## src/rtl/memarb_pkg.sv

```systemverilog
// Shared types for the unified-memory arbiter: FSM state encoding and port-select codes.
package memarb_pkg;

  typedef enum logic [1:0] {
    IDLE   = 2'd0,
    IFETCH = 2'd1,
    DACC   = 2'd2
  } state_t;

  localparam logic SEL_IF = 1'b0;
  localparam logic SEL_D  = 1'b1;

endpackage

```

## src/rtl/memarb_fetchbuf.sv

```systemverilog
// One-entry fetch buffer (tag, instruction, valid) used by memarbiter when
// MEMARB_FETCH_BUF_EN is defined; lookup is combinational, state is registered.
module memarb_fetchbuf #(
  parameter int ADDR_W = 32
) (
  input  logic              clk,
  input  logic              reset,
  input  logic [ADDR_W-1:0] lookup_addr,
  input  logic              fill_en,
  input  logic [ADDR_W-1:0] fill_addr,
  input  logic [31:0]       fill_data,
  input  logic              inv_en,
  input  logic [ADDR_W-1:0] inv_addr,
  output logic              hit,
  output logic [31:0]       data
);

  logic              valid;
  logic [ADDR_W-1:0] tag;
  logic [31:0]       word;

  // Fill on every delivered fetch; a matching store drops the entry.
  always_ff @(posedge clk) begin
    if (reset) begin
      valid <= 1'b0;
    end else if (fill_en) begin
      valid <= 1'b1;
      tag   <= fill_addr;
      word  <= fill_data;
    end else if (inv_en && (inv_addr == tag)) begin
      valid <= 1'b0;
    end else begin
      valid <= valid;
    end
  end

  assign hit  = valid && (lookup_addr == tag);
  assign data = word;

endmodule

```

## src/rtl/memarbiter.sv

```systemverilog
// Single-port memory arbiter between fetch and MEM-stage load/store (data wins).
// Optional one-entry fetch buffer enabled by defining MEMARB_FETCH_BUF_EN.
module memarbiter
  import memarb_pkg::*;
#(
  parameter int WAIT_CYCLES = 1,
  parameter int ADDR_W      = 32
) (
  input  logic              clk,
  input  logic              reset,
  input  logic [ADDR_W-1:0] pcf,
  input  logic              ifreq,
  input  logic              dreq,
  input  logic              dwe,
  input  logic [ADDR_W-1:0] daddr,
  input  logic [31:0]       dwdata,
  output logic [31:0]       instrf,
  output logic              ifvalid,
  output logic [31:0]       drdata,
  output logic              dvalid,
  output logic              stallf,
  output logic              stallm,
  output logic [ADDR_W-1:0] maddr,
  output logic [31:0]       mwdata,
  output logic              mwe,
  output logic              men,
  input  logic [31:0]       mrdata
);

  localparam int CW = (WAIT_CYCLES > 1) ? $clog2(WAIT_CYCLES) : 1;
  localparam logic [CW-1:0] CNT_LAST = CW'(WAIT_CYCLES - 1);

  state_t        state;
  logic [CW-1:0] cnt;

  logic if_elig, d_elig, sel, if_hit, if_miss, last;
  logic fb_hit;
  logic [31:0] fb_data;

  assign if_elig = ifreq && !ifvalid;
  assign d_elig  = dreq && !dvalid;
  assign sel     = d_elig ? SEL_D : SEL_IF;
  assign last    = (cnt == CNT_LAST);

`ifdef MEMARB_FETCH_BUF_EN
  logic fb_fill, fb_inv, fb_hazard;

  assign fb_fill = (state == IFETCH) && last && ifreq;
  assign fb_inv  = (state == IDLE) && d_elig && dwe;
  // A buffered word is stale if the store winning this same cycle overwrites it.
  assign fb_hazard = d_elig && dwe && (daddr == pcf);

  logic fb_lookup_hit;

  memarb_fetchbuf #(.ADDR_W(ADDR_W)) u_fetchbuf (
    .clk         (clk),
    .reset       (reset),
    .lookup_addr (pcf),
    .fill_en     (fb_fill),
    .fill_addr   (maddr),
    .fill_data   (mrdata),
    .inv_en      (fb_inv),
    .inv_addr    (daddr),
    .hit         (fb_lookup_hit),
    .data        (fb_data)
  );

  assign fb_hit = fb_lookup_hit && !fb_hazard;
`else
  assign fb_hit  = 1'b0;
  assign fb_data = 32'h0000_0000;
`endif

  assign if_hit  = (state == IDLE) && if_elig && fb_hit;
  assign if_miss = if_elig && !fb_hit;

  assign stallf = !reset && ifreq && !ifvalid;
  assign stallm = !reset && dreq && !dvalid;

  // Arbitration, wait counting and registered return of memory data.
  always_ff @(posedge clk) begin
    if (reset) begin
      state   <= IDLE;
      cnt     <= '0;
      instrf  <= 32'h0000_0000;
      drdata  <= 32'h0000_0000;
      maddr   <= '0;
      mwdata  <= 32'h0000_0000;
      men     <= 1'b0;
      mwe     <= 1'b0;
      ifvalid <= 1'b0;
      dvalid  <= 1'b0;
    end else begin
      ifvalid <= 1'b0;
      dvalid  <= 1'b0;
      case (state)
        IDLE: begin
          cnt <= '0;
          if (if_hit) begin
            ifvalid <= 1'b1;
            instrf  <= fb_data;
          end
          if (d_elig || if_miss) begin
            state <= (sel == SEL_D) ? DACC : IFETCH;
            maddr <= (sel == SEL_D) ? daddr : pcf;
            mwe   <= (sel == SEL_D) && dwe;
            men   <= 1'b1;
            if (sel == SEL_D) begin
              mwdata <= dwdata;
            end
          end else begin
            men <= 1'b0;
            mwe <= 1'b0;
          end
        end
        IFETCH, DACC: begin
          if (last) begin
            state <= IDLE;
            cnt   <= '0;
            men   <= 1'b0;
            mwe   <= 1'b0;
            // A dropped request still finishes on the memory but returns nothing.
            if (state == IFETCH) begin
              if (ifreq) begin
                ifvalid <= 1'b1;
                instrf  <= mrdata;
              end
            end else if (dreq) begin
              dvalid <= 1'b1;
              if (!mwe) begin
                drdata <= mrdata;
              end
            end
          end else begin
            cnt <= cnt + CW'(1);
          end
        end
        default: begin
          state <= IDLE;
          cnt   <= '0;
          men   <= 1'b0;
          mwe   <= 1'b0;
        end
      endcase
    end
  end

endmodule

```

## config.mk

```make
export PLATFORM = asap7
export DESIGN_NAME = memarbiter
export DESIGN_NICKNAME = d
export VERILOG_FILES = /design/src/rtl/memarb_pkg.sv /design/src/rtl/memarb_fetchbuf.sv /design/src/rtl/memarbiter.sv
export SDC_FILE = /design/constraint.sdc
export NUM_CORES = 1
export LEC_CHECK = 0
export ABC_AREA = 0
export BUFFER_PORTS_ARGS = -buffer_cell BUFx4_ASAP7_75t_R
export CAP_MARGIN = 5
export CELL_PAD_IN_SITES_DETAIL_PLACEMENT = 1
export CELL_PAD_IN_SITES_GLOBAL_PLACEMENT = 1
export CORE_MARGIN = 3
export CORE_UTILIZATION = 41
export CORNER = TC
export DETAILED_ROUTE_END_ITERATION = 16
export GPL_TIMING_DRIVEN = 0
export HOLD_SLACK_MARGIN = 8.0
export PLACE_DENSITY_LB_ADDON = 0.1
export REMOVE_ABC_BUFFERS = 1
export SLEW_MARGIN = 20
export SYNTH_ARGS = -nofsm -noshare
export SYNTH_HDL_FRONTEND = slang
export SYNTH_SLANG_ARGS = --single-unit
export TNS_END_PERCENT = 50
```

## constraint.sdc

```tcl
# times in ps, capacitances in fF
create_clock -name clk -period 447 [get_ports clk]
set_clock_uncertainty 5 [all_clocks]
set_input_delay 44.7 -clock clk [delete_from_list [all_inputs] [get_ports clk]]
set_output_delay 44.7 -clock clk [all_outputs]
set_load 0.5 [all_outputs]
```

* Word-level counts from Yosys, hierarchy flattened
Cells that the tools add are included.
Word-level totals: memories 0, input bits 133, RAM bits 0, memory bits (read-only) 0, latch bits 0, flip-flop bits (word level) 135, logic and storage cells 53
Operators by class: add/sub/neg operators 1, multiply operators 0, reduce and logical (&&, ||, !) cells 21, $lt $le $gt $ge 0, muxes and demuxes 13, shifts and indexed selects 0, bitwise logic cells 4, div/mod/pow operators 0, eq/ne operators 4
Operators with widths (number):
- $mux 32 | 1
- $reduce_or 4->1 | 2
- $logic_and 1x1->1 | 7
- $mux 1 | 6
- $mux 2 | 3
- $reduce_and 5->1 | 1
- $not 1->1 | 4
- $pmux 1 s2 | 2
- $pmux 2 s2 | 1
- $reduce_and 2->1 | 2
- $reduce_and 4->1 | 1
- $logic_not 1->1 | 3
- $reduce_and 3->1 | 1
- $reduce_or 3->1 | 1
- $eq 2x1->1 const B | 1
- $eq 2x2->1 const B | 1
- $logic_not 2->1 | 1
- $ne 2x1->1 const B | 1
- $ne 2x2->1 const B | 1
- $reduce_or 2->1 | 1
- $add 1x1->1 const B | 1
- $logic_or 1x1->1 | 1

* Depth between registers and ports, before layout
Gate-level depths: netlist of the first run.
depth in word-level cells 6, mapped depth 6

* Worst setup path after synthesis of the first run
OpenSTA, ideal clock, no wires.
path kind flip-flop to flip-flop, start point reg state[0], end point reg maddr[21], slack 219.5 ps, path buffers 2, arrival time 203.0 ps, period minus slack after synthesis 227.5 ps, setup time 19.5 ps, stages on the path, launching flop included 6, cells stage by stage DFFHQNx1 -> NAND2x1 -> BUFx6f -> NOR3x1 -> BUFx6f -> AO21x1
Between the ends: word-level cells in the longest chain between the ends 2
RTL lines:
- start, declared | line memarbiter.sv:33 | state_t state;
- start signal, assigned | line memarbiter.sv:104 | state <= (sel == SEL_D) ? DACC : IFETCH;
- $logic_not 2->1 | line memarbiter.sv:96 | case (state)
- $reduce_and 2->1 (no source line)
- end signal, assigned | line memarbiter.sv:105 | maddr <= (sel == SEL_D) ? daddr : pcf;
- end, declared | line memarbiter.sv:23 | output logic [ADDR_W-1:0] maddr,
No other way between the ends. A chain may end at the register's enable or synchronous reset.

* Worst setup path in the final report of the first run
start point reg state[1], end point reg maddr[24]
Same word-level chain as after synthesis.

==> impl.org, run 1 <==
** Outcome
- Result of the run :: finished, final reports clean

** Logic synthesis
- Fraction of registers with async set or reset after synthesis :: 0%
- Averaged over all synthesized cells, the footprint is 0.1257 um^2.
- Sequential cells were found to cover 42.95% of the synthesized design area.
- Counting flops and latches in the post-synthesis netlist gives 135.
- Summing every instance area after synthesis gives 91.66 um^2.
- Main synth FF type :: DFFHQNx1_ASAP7_75t_R
- Count of mapped cells out of synthesis :: 729
- Count of different cell masters after synthesis :: 27
- YS warnings :: 1

** Routing
- Sum of routed wire length over all layers :: 3307 um
- After detailed routing, the wire length on M2 is 1088 um.
- After detailed routing, the M3 layer carries 1443 um of wire.
- Initial DRT Pass Iterations :: 4
- The detail route stage leaves a number of antenna-violating nets equal to 0.
- The final route contains 8146 vias.
- Residual DRC count :: 0
- The routed design uses 538 um of M4 wire.
- Iter 0 DRT Violations :: 214
- Per-cell routed wire length :: 2.942 um
- In the routed layout, each cell is associated on average with a via count of 7.247.

** Finish
- Final non-filler cell total :: 1124
- The number of antenna diodes in the final layout is 0.
- The post-route netlist has 46.65% of its cells at a drive strength greater than 1.
- With fillers left out, the area of the finished cells amounts to 128.8 um^2.
- Layout area overhead :: 40.51%
- The library cell used most frequently in the layout, excluding fill and tap cells, is BUFx4_ASAP7_75t_R.
- Commonest non-fill, non-tap cells in the layout :: 267 x BUFx4_ASAP7_75t_R, 168 x INVx1_ASAP7_75t_R, 134 x DFFHQNx1_ASAP7_75t_R, 96 x OA211x2_ASAP7_75t_R, 65 x AO21x1_ASAP7_75t_R
- Final net count :: 1136

** Worst setup path
- Critical path type :: reg -> reg
- Arrival time at the worst endpoint :: 497 ps
- STA classifies the critical path startpoint as a flop.
- Counting cells, the worst reg-to-reg path comes to 8.
- For the worst setup path, the data required time is 518 ps.
- In this run the critical register-to-register path is launched from state[1]$_SDFFE_PP0P_.
- Critical path capture point type :: flop
- Crit path max fanout :: 25
- The endpoint identified for the worst register-to-register timing path is maddr[24]$_SDFFE_PP0P_.
- Setup slack on the worst flop-to-flop path :: 21 ps

** Clock tree
- Number of buffers on the longest clock path :: 2
- TritonCTS clock tree :: done
- CTS-repair resized insts :: 0
- Once the clock tree was built, the setup fixing pass inserted 0 buffers.
- Hold buffers post-CTS :: 33
- Counting the buffers created by CTS gives 17.
- The H-tree was split into 4 levels.
- CTS placed an instance of BUFx4_ASAP7_75t_R at the clock tree root.
- Clock-pin slew on the worst setup and hold paths :: 15 ps
- Clock latency of the later-clocked register in the worst-skew pair :: 83 ps
- The tree built by TritonCTS fans out to 135 sinks.

** Placed design
- Total instance count after detailed placement :: 1040
- Estimated wirelength of the detail-placed design :: 2425 um
- Instance area after placement :: 118.2 um^2
- Worst setup slack after placement :: 24.08 ps
- Routability-driven placement finished with a final weighted congestion of 0.5395.
- The count of buffers added on input and output ports is 266.

** STA
- Setup TNS :: 0 ps
- Measured against its own limit, the worst slew margin works out to 26.25%.
- Of the available clock period, the critical path in the final layout requires 95.34%.
- Measured slew at the worst slew-check pin :: 236.0 ps
- Across all setup checks in the final design, the least slack found is 20.84 ps.
- On the final layout, the worst hold slack is 12.74 ps.
- The final number of hold-violating endpoints came to 0.
- Subtracting the final worst setup slack from the clock period gives 426.2 ps.
- Setup violations remaining at the end of the flow were counted as 0.
- Based on the critical path, the design can be clocked at up to 2.347 GHz.
- Unrepaired setup endpoints after global routing :: no
- Number of max-slew violations in the final report :: 0

** Worst hold path
- In this run the most critical hold path is launched from dwdata[10].
- Along the worst hold path, the cell count comes to 3.
- The path class of the tightest hold or removal check is in -> reg.
- The path with the worst hold slack has its endpoint at mwdata[10]$_SDFFE_PP0P_.

** Global route
- Vias in the first global route :: 7818
- Summed over all layers, the global routing overflow is 0.
- Entering global routing, the biggest net connects 67 pins.
- In the global route stage, overall resource usage came out at 8.730%.
- The first global-routing pass estimated 4727 um of wire.

** Power and ir drop
- Leakage power figure :: 130.5 nW
- Power spread over the standard cell area amounts to 8019 mW/mm^2.
- VDD IR-drop max :: 2477 uV

** Floorplan
- During I/O placement, the number of pins put on the boundary was 267.
- The die covers 439.0 um^2.
- Row Count :: 54
- The floorplan step set the die width to 20.95 um.
- Die height :: 20.95 um
- Floorplan Core Area :: 217.3 um^2
- For this configuration, the core starts out at a cell density of 42.18%.

** Job
- Max-cap violations in this run came to 0.
==> report_power, final <==
| group | leakage [nW] | switching, mW | internal (mW) | total (mW) |
|---|---|---|---|---|
| combinational | 90.7 | 0.0806 | 0.111 | 0.192 |
| clock | 9.67 | 0.159 | 0.281 | 0.441 |
| sequential | 30.1 | 0.00919 | 0.391 | 0.400 |
| total | 131 | 0.249 | 0.784 | 1.03 |
==> registers in the layout, indices dropped and copies added (netlist names) <==
name / cells
dvalid: 1
state: 2
maddr: 32
ifvalid: 1
mwe: 1
cnt: 1
drdata: 32
instrf: 32
mwdata: 32
men: 1
==> through the flow <==
step | utilization, % | total power, mW
6_report | 59.27 | 1.033
5_1_grt | 59.27 | 1.059
4_1_cts | 58.57 | 1.036
3_5_place_dp | 54.39 | 0.5963
3_3_place_gp | 53.00 | 0.5856
2_1_floorplan | - | 0.4922
==> how the worst max path moves through the flow <==
stage / depth (start not counted) / end / start / slack (ps)
floorplan: 3 / maddr[0]$_SDFFE_PP0P_ / state[1]$_SDFFE_PP0P_ / -199
global placement: 3 / maddr[22]$_SDFFE_PP0P_ / state[1]$_SDFFE_PP0P_ / -401
detailed placement: 8 / maddr[14]$_SDFFE_PP0P_ / state[1]$_SDFFE_PP0P_ / 24
CTS: 8 / maddr[14]$_SDFFE_PP0P_ / state[1]$_SDFFE_PP0P_ / 18
global route: 8 / maddr[0]$_SDFFE_PP0P_ / state[1]$_SDFFE_PP0P_ / 3
finish: 8 / maddr[24]$_SDFFE_PP0P_ / state[1]$_SDFFE_PP0P_ / 21
==> routing by layer <==
layer	vias up	GRT usage (%)	share of wire, %
M6	0	0	0
M7	-	0	0
M5	2	3.657	7.1
M3	566	16.51	44
M4	173	6.697	16
M1	3092	-	-
M2	4313	16.15	33
==> Yosys cell counts (2+ instances only) <==
| library cell | n | area, um^2 |
|---|---|---|
| INVx1_ASAP7_75t_R | 169 | 7.392 |
| OR4x1_ASAP7_75t_R | 2 | 0.2041 |
| NOR2x1_ASAP7_75t_R | 3 | 0.2624 |
| BUFx6f_ASAP7_75t_R | 10 | 1.458 |
| OA211x2_ASAP7_75t_R | 96 | 11.20 |
| AOI211x1_ASAP7_75t_R | 32 | 5.599 |
| AND2x2_ASAP7_75t_R | 3 | 0.2624 |
| DFFHQNx1_ASAP7_75t_R | 135 | 39.37 |
| BUFx3_ASAP7_75t_R | 13 | 1.137 |
| BUFx2_ASAP7_75t_R | 56 | 4.082 |
| NAND2x2_ASAP7_75t_R | 2 | 0.2916 |
| OR5x1_ASAP7_75t_R | 32 | 3.732 |
| AND3x1_ASAP7_75t_R | 34 | 2.974 |
| AO32x1_ASAP7_75t_R | 2 | 0.2333 |
| AO21x1_ASAP7_75t_R | 65 | 5.686 |
| OR3x1_ASAP7_75t_R | 32 | 2.799 |
| AND5x1_ASAP7_75t_R | 33 | 3.849 |
==> kinds of logic after synthesis <==
group / count (synthesis) / synth area share (%)
and+or+nand+nor: 145 / 16.22
buffers and inverters: 250 / 15.56
AOI/OAI and AO/OA: 197 / 25.05
xor gates and xnor gates: 1 / 0.1750
DFF: 135 / 42.95
other: 1 / 0.04772
==> critical path, cell delays in order (launching register included) <==
cell                  delay (ps)
DFFHQNx2_ASAP7_75t_R          94
BUFx12_ASAP7_75t_R            50
BUFx10_ASAP7_75t_R            31
NAND2x1_ASAP7_75t_R           55
BUFx6f_ASAP7_75t_R            40
NOR3x1_ASAP7_75t_R            44
BUFx6f_ASAP7_75t_R            43
BUFx6f_ASAP7_75t_R            25
AO21x1_ASAP7_75t_R            25
==> layout make-up <==
type / count / area, um^2
Clock buffer: 25 / 5.759
Clock inverter: 7 / 0.9185
Fill cell: 1594 / 88.50
Inverter: 170 / 7.494
Multi-Input combinational cell: 343 / 38.00
Sequential cell: 135 / 39.38
Tap cell: 108 / 3.149
Tie cell: 1 / 0.04374
Timing Repair Buffer: 335 / 34.06
(Power assumes the default switching activity.)
==> run 2: changes to the inputs <==
- CELL_PAD_IN_SITES_DETAIL_PLACEMENT: 1 -> 2
- CELL_PAD_IN_SITES_GLOBAL_PLACEMENT: 1 -> 2
- CORE_UTILIZATION: 41 -> 33
==> run 2 against run 1 <==
Cell area increased by 0.93%. Die area increased by 17%. Sequential power about the same. Register-to-register slack improved by 17 ps. Critical path type unchanged. Largest cell class unchanged. Largest power group is now sequential cells.
==> impl.org, run 2 (synthesis results as in run 1) <==
** Power and ir drop
- The cell leakage power came to 131.6 nW (was 130.5 nW).
- Switching portion of total power :: 25.57% (was 24.12%)
- VDD IR-drop max :: 3056 uV (was 2477 uV)
- Relative contribution of the clock network to total power :: 39.7% (was 42.7%)
- Reported net switching power :: 0.2536 mW (was 0.2491 mW)
- The combinational fraction of design power came to 19.9% (was 18.6%).
- Design Power :: 0.9917 mW (was 1.033 mW)
- Sequential group share of total power :: 40.4% (was 38.8%)
- Power per unit of standard cell area :: 7629 mW/mm^2 (was 8019 mW/mm^2)
- Cell internal power dissipation :: 0.7379 mW (was 0.7836 mW)

** Worst setup path
- Arrival time at the worst endpoint :: 481 ps (was 497 ps)
- Critical path capture point type :: flop (unchanged)
- Crit path max fanout :: 33 (was 25)
- The worst endpoint required time was 519 ps (was 518 ps).
- Critical path type :: reg -> reg (unchanged)
- The launching element type of the critical path is a flop (unchanged).
- The cell with the biggest individual delay on the critical path was AOI22x1_ASAP7_75t_R (was DFFHQNx2_ASAP7_75t_R).
- Worst path max stage delay :: 126 ps (was 94 ps)
- Critical path's most frequent cell :: BUFx6f_ASAP7_75t_R (unchanged)
- Series of cell instances along the critical path :: AOI22x1 -> NOR3x1 -> BUFx6f -> BUFx6f -> AO21x1 (was BUFx12 -> BUFx10 -> NAND2x1 -> BUFx6f -> NOR3x1 -> BUFx6f -> BUFx6f -> AO21x1)

** Global route
- The highest-utilization routing layer at the global route stage was M3 (unchanged).
- The global routing M4 resource utilization is 5.760% (was 6.697%).
- The sum of overflow across all layers after global routing was 0 (unchanged).
- The total routing resource utilization after global routing came to 8.071% (was 8.730%).
- Vias in the first global route :: 8098 (was 7818)
- Pin count of the biggest net entering global routing :: 67 (unchanged)
- M2 layer usage reported by global route :: 15.14% (was 16.15%)
- Global-route track usage on M3 :: 15.20% (was 16.51%)
- The wire length of the first global-routing pass came to 5061 um (was 4727 um).

** Floorplan
- Row Count :: 60 (was 54)
- The die boundary height came to 22.67 um (was 20.95 um).
- The initial core utilization came to 34.02% (was 42.18%).
- Floorplan Core Area :: 269.4 um^2 (was 217.3 um^2)
- Die width :: 22.67 um (was 20.95 um)
- Full die area :: 513.7 um^2 (was 439.0 um^2)
- The number of top-level pins was 267 (unchanged).

** Clock tree
- The clock net sink count was 135 (unchanged).
- Hold buffers post-CTS :: 33 (unchanged)
- The clock tree from TritonCTS is done (unchanged).
- Number of buffers on the longest clock path :: 2 (unchanged)
- The post-CTS setup buffer count was 0 (unchanged).
- Clock latency of the later-clocked register in the worst-skew pair :: 84 ps (was 83 ps)
- Cts bufs inserted :: 17 (unchanged)
- The cell chosen for the clock root is BUFx4_ASAP7_75t_R (unchanged).
- H-tree levels :: 4 (unchanged)
- Clock-pin slew on the worst setup and hold paths :: 18 ps (was 15 ps)
- The quantity of gates resized following cts came to 0 (unchanged).

** Finish
- The most common library cell in the layout ignoring fill and taps is BUFx4_ASAP7_75t_R (unchanged).
- Commonest non-fill, non-tap cells in the layout :: 267 x BUFx4_ASAP7_75t_R, 168 x INVx1_ASAP7_75t_R, 134 x DFFHQNx1_ASAP7_75t_R, 96 x OA211x2_ASAP7_75t_R, 65 x AO21x1_ASAP7_75t_R (unchanged)
- The count of inserted antenna diode cells came to 0 (unchanged).
- The number of fillers in the final layout is 1795 (was 1594).
- Layout area overhead :: 41.82% (was 40.51%)
- The net count of the finished layout came to 1149 (was 1136).
- Fraction of final layout cells with drive strength greater than 1 :: 47.28% (was 46.65%)

** Routing
- Detail Route M4 WL :: 476 um (was 538 um)
- Iter 0 DRT Violations :: 151 (was 214)
- Detailed-route via count :: 8176 (was 8146)
- Residual DRC count :: 0 (unchanged)
- The average wire per cell in the routed design came to 3.145 um (was 2.942 um).
- The per-cell via count in the routed design came to 7.122 (was 7.247).
- The sum of M3 wire segment lengths after detailed routing was 1595 um (was 1443 um).
- WL M2 :: 1269 um (was 1088 um)
- The post-detailed-route count of antenna-violating nets was 0 (unchanged).
- Initial DRT Pass Iterations :: 4 (unchanged)
- The total detailed-routing wirelength is 3610 um (was 3307 um).

** STA
- The worst hold slack after final layout was 12.16 ps (was 12.74 ps).
- The highest attainable clock frequency is 2.443 GHz (was 2.347 GHz).
- Setup TNS :: 0 ps (unchanged)
- The count of pins over their slew limit is 0 (unchanged).
- Unrepaired setup endpoints after global routing :: no (unchanged)
- Max_slew headroom :: 30.10% (was 26.25%)
- Hold Fails Final Rpt :: 0 (unchanged)
- The slew at the pin closest to its max-slew limit was 223.7 ps (was 236.0 ps).
- The number of setup violations in the final report came to 0 (unchanged).
- Minimum clock period :: 409.3 ps (was 426.2 ps)
- The share of the clock period used by the worst path after layout came to 91.56% (was 95.34%).

** Job
- The reported max-cap violation count came to 0 (unchanged).

** Outcome
- Result of the run: finished, final reports clean (unchanged).

** Worst hold path
- The class of the worst hold path is in -> reg (unchanged).

** Placed design
- The sum of net half-perimeters after detailed placement came to 2629 um (was 2425 um).
- The count of port buffers added during placement is 266 (unchanged).
- Last weighted congestion value of the routability-driven placer :: 0.5225 (was 0.5395)
==> run 2: cell types whose count changed in the layout (fill, tap and decap cells not counted), sizes merged <==
cell     previous run  this run
BUF               360       370
INV               176       177
CKINVDC             1         2
==> run 2: final cells by class <==
type / instances / area, um^2 / area share [%]
Timing Repair Buffer: 348 / 35.53 / 27.33
Clock buffer: 22 / 4.724 / 3.634
Sequential cell: 135 / 39.38 / 30.29
Tie cell: 1 / 0.04374 / 0.03365
Tap cell: 120 / 3.499 / 2.692
Inverter: 170 / 7.494 / 5.765
Multi-Input combinational cell: 343 / 38.00 / 29.23
Clock inverter: 9 / 1.327 / 1.021
==> run 2: through the flow <==
| stage | utilization [%] | instances | setup WS (ps) | cell area [um^2] |
|---|---|---|---|---|
| floorplan | - | 649 | -198.7 | 84.87 |
| global placement | 42.87 | 1035 | -415.5 | 115.5 |
| detailed placement | 44.19 | 1054 | 33.69 | 119.1 |
| CTS | 47.33 | 1118 | 35.66 | 127.5 |
| global route | 48.25 | 1148 | 13.82 | 130.0 |
| finish | 48.25 | 1148 | 37.71 | 130.0 |
==> run 2: routing by layer <==
metal / vias to the layer above / share of wire, %
M7: - / 0
M2: 4424 / 35
M5: 0 / 7.5
M3: 468 / 44
M1: 3117 / -
M4: 167 / 13
M6: 0 / 0
==> run 2: final timing paths <==
kind	start	to	slack, ps	depth (start not counted)
min	mrdata[18]	instrf[18]$_SDFFE_PP0P_	12	4
max reg2reg	dvalid$_SDFF_PP0_	maddr[14]$_SDFFE_PP0P_	38	5
max	dvalid$_SDFF_PP0_	maddr[14]$_SDFFE_PP0P_	38	5
min reg2reg	instrf[1]$_SDFFE_PP0P_	instrf[1]$_SDFFE_PP0P_	53	1
==> run 2: worst max-delay path: cells and delay by family (launching register included) <==
family,cells,cell delay (ps)
AOI/OAI and AO/OA,2,151
buffers and inverters,2,68
DFF,1,90
and+or+nand+nor,1,81
==> run 2: power by group through the flow <==
stage / Combinational (mW) / Clock, mW / Sequential, mW
final: 0.197 / 0.394 / 0.401
after global routing: 0.208 / 0.412 / 0.401
after CTS: 0.194 / 0.399 / 0.402
after detailed placement: 0.188 / 0 / 0.413
after global placement: 0.173 / 0 / 0.415
after floorplan: 0.0789 / 0 / 0.413
==> run 3: changes to the inputs <==
- MAX_ROUTING_LAYER: unset -> M5
==> run 3 against run 2 <==
First-iteration DRC count rose by 4.0%. Global-route usage rose by 2.4 points. Total power barely moved. Routed wire length rose by 0.17%. Cell area did not move. Register-to-register slack got worse by 4 ps. Core utilization did not move. Via count fell by 0.65%. Non-clock buffer count did not move. Largest power group unchanged.
==> impl.org, run 3 (synthesis results as in run 1) <==
** Outcome
- Result of the run :: finished, final reports clean (unchanged)

** Clock tree
- TritonCTS clock tree :: done (unchanged)
- Cts bufs inserted :: 17 (unchanged)
- The clock edge transition at the registers on the reported setup and hold paths is 18 ps (about the same).
- CTS-repair resized insts :: 0 (unchanged)
- Clock latency of the later-clocked register in the worst-skew pair :: 83 ps (was 84 ps)
- The clock net sink count was 135 (unchanged).
- Number of buffers on the longest clock path :: 2 (unchanged)
- H-tree levels :: 4 (unchanged)
- CTS root buffer :: BUFx4_ASAP7_75t_R (unchanged)

** Floorplan
- The die boundary height was 22.67 um (unchanged).
- The die extent in x was 22.67 um (unchanged).
- Row Count :: 60 (unchanged)
- Floorplan Core Area :: 269.4 um^2 (unchanged)
- The initial core utilization came to 34.02% (unchanged).
- Number of placed I/O pins :: 267 (unchanged)
- The die area came to 513.7 um^2 (unchanged).

** STA
- Max_slew headroom :: 29.94% (was 30.10%)
- Unrepaired setup endpoints after global routing: no (unchanged).
- The highest attainable clock frequency is 2.422 GHz (was 2.443 GHz).
- Hold Fails Final Rpt :: 0 (unchanged)
- Final Hold Slack :: 12.43 ps (was 12.16 ps)
- Measured slew at the worst slew-check pin :: 224.2 ps (was 223.7 ps)
- Setup violation total in the final timing report :: 0 (unchanged)
- The count of pins over their slew limit was 0 (unchanged).
- The share of the clock period used by the worst path after layout was 92.35% (was 91.56%).
- The final worst setup slack is 34.20 ps (was 37.71 ps).
- Minimum clock period :: 412.8 ps (was 409.3 ps)

** Global route
- The sum of overflow across all layers after global routing was 0 (unchanged).
- Most congested layer reported by global routing :: M2 (was M3)
- Pin count of the biggest net entering global routing :: 67 (unchanged)
- Global-route wire length before repair :: 5074 um (was 5061 um)
- The number of global-route vias before repair came to 8055 (was 8098).
- Global-route track usage on M3 :: 15.80% (was 15.20%)
- GRT Util Overall :: 10.51% (was 8.071%)
- M2 layer usage reported by global route :: 15.92% (was 15.14%)
- M4 layer usage reported by global route :: 4.866% (was 5.760%)

** Routing
- Residual DRC count :: 0 (unchanged)
- Number of antenna-violating nets in the routed design :: 0 (unchanged)
- The number of design-rule violations left by the first detailed-router iteration is 157 (was 151).
- Ratio of routed vias to standard cells :: 7.076 (was 7.122)
- The total detailed-routing wirelength came to 3616 um (was 3610 um).
- Per-cell routed wire length :: 3.150 um (was 3.145 um)
- The iteration count of the initial detailed-routing pass was 4 (unchanged).
- The via count of the routed design was 8123 (was 8176).

** Placed design
- The minimum setup slack after placement came to 33.64 ps (was 33.69 ps).
- The sum of net half-perimeters after detailed placement is 2629 um (unchanged).
- The number of cells in the design after placement is 1054 (unchanged).
- Port Buf Inserts :: 266 (unchanged)
- The final weighted congestion of routability-driven global placement is 0.5566 (was 0.5225).

** Worst setup path
- Setup slack on the worst flop-to-flop path :: 34 ps (was 38 ps)
- The maximum net fanout on the critical path is 33 (unchanged).
- Category of the worst setup path launch point :: flop (unchanged)
- Series of cell instances along the critical path: AOI22x1 -> NOR3x1 -> BUFx6f -> BUFx6f -> AO21x1 (unchanged).
- The highest cell delay on the worst timing path was 127 ps (was 126 ps).
- The cell with the biggest individual delay on the critical path is AOI22x1_ASAP7_75t_R (unchanged).
- Critical path capture point type :: flop (unchanged)
- Arrival time at the worst endpoint :: 485 ps (was 481 ps)
- The worst endpoint required time is 519 ps (about the same).
- Critical path's most frequent cell :: BUFx6f_ASAP7_75t_R (unchanged)
- Critical path type :: reg -> reg (unchanged)

** Power and ir drop
- Power per unit of standard cell area :: 7627 mW/mm^2 (was 7629 mW/mm^2)
- The worst-case vdd ir drop is 3054 uV (was 3056 uV).
- The cell leakage power is 131.6 nW (unchanged).
- Design Power :: 0.9914 mW (was 0.9917 mW)

** Finish
- Layout area overhead :: 41.82% (unchanged)
- The fraction of layout instances using a drive strength above 1 was 47.28% (unchanged).
- The multi-input gate area in the final layout is 38.00 um^2 (unchanged).
- Number of inserted filler cells in the final layout :: 1794 (was 1795)
- Final non-filler cell total :: 1148 (unchanged)
- The area of all sequential standard cells came to 39.38 um^2 (unchanged).
- Antenna diodes :: 0 (unchanged)
- Commonest non-fill, non-tap cells in the layout :: 267 x BUFx4_ASAP7_75t_R, 168 x INVx1_ASAP7_75t_R, 134 x DFFHQNx1_ASAP7_75t_R, 96 x OA211x2_ASAP7_75t_R, 65 x AO21x1_ASAP7_75t_R (unchanged)
- The most common library cell in the layout ignoring fill and taps was BUFx4_ASAP7_75t_R (unchanged).
- Final net count :: 1149 (unchanged)

** Job
- The reported max-cap violation count came to 0 (unchanged).

** Worst hold path
- The class of the worst hold path is in -> reg (unchanged).
run 3: final timing paths:
kind	startpoint	to	depth (start not counted)
max	dvalid$_SDFF_PP0_	maddr[14]$_SDFFE_PP0P_	5
min	mrdata[19]	instrf[19]$_SDFFE_PP0P_	4
max reg2reg	dvalid$_SDFF_PP0_	maddr[14]$_SDFFE_PP0P_	5
min reg2reg	instrf[1]$_SDFFE_PP0P_	instrf[1]$_SDFFE_PP0P_	1
run 3: per-layer routing:
layer | wire, um | vias up
M3 | 1635 | 476
M2 | 1348 | 4377
M4 | 412 | 153
M5 | 220 | 0
M6 | 0 | 0
M1 | - | 3117
M7 | 0 | -
run 3: worst max-delay path: cells and delay by family (launching register included):
| family | cells | cell delay [ps] |
|---|---|---|
| AO/OA/AOI/OAI | 2 | 153 |
| buffers and inverters | 2 | 67 |
| flip-flops | 1 | 91 |
| AND/OR/NAND/NOR | 1 | 82 |
run 3: power breakdown:
part / internal (mW) / total, mW / switching (mW)
Clock: 0.234 / 0.394 / 0.160
Combinational: 0.114 / 0.197 / 0.0834
Sequential: 0.391 / 0.400 / 0.00950
run 3: per-stage QoR:
stage	setup TNS [ps]	util [%]	instance area, um^2
floorplan	-11539	-	84.87
global placement	-29526	42.87	115.5
detailed placement	0	44.19	119.1
CTS	0	47.35	127.6
global route	0	48.25	130.0
finish	0	48.25	130.0
run 3: layout make-up:
| class | count | area share, % |
|---|---|---|
| Tap cell | 120 | 2.692 |
| Sequential cell | 135 | 30.29 |
| Multi-Input combinational cell | 343 | 29.23 |
| Inverter | 170 | 5.765 |
| Tie cell | 1 | 0.03365 |
| Clock inverter | 9 | 1.021 |
| Clock buffer | 22 | 3.634 |
| Timing Repair Buffer | 348 | 27.33 |
run 3: timing repair:
action,CTS,global route
hold buffers,34,25
setup endpoints to repair,0,0
hold endpoints to repair,34,25
setup buffers,0,0
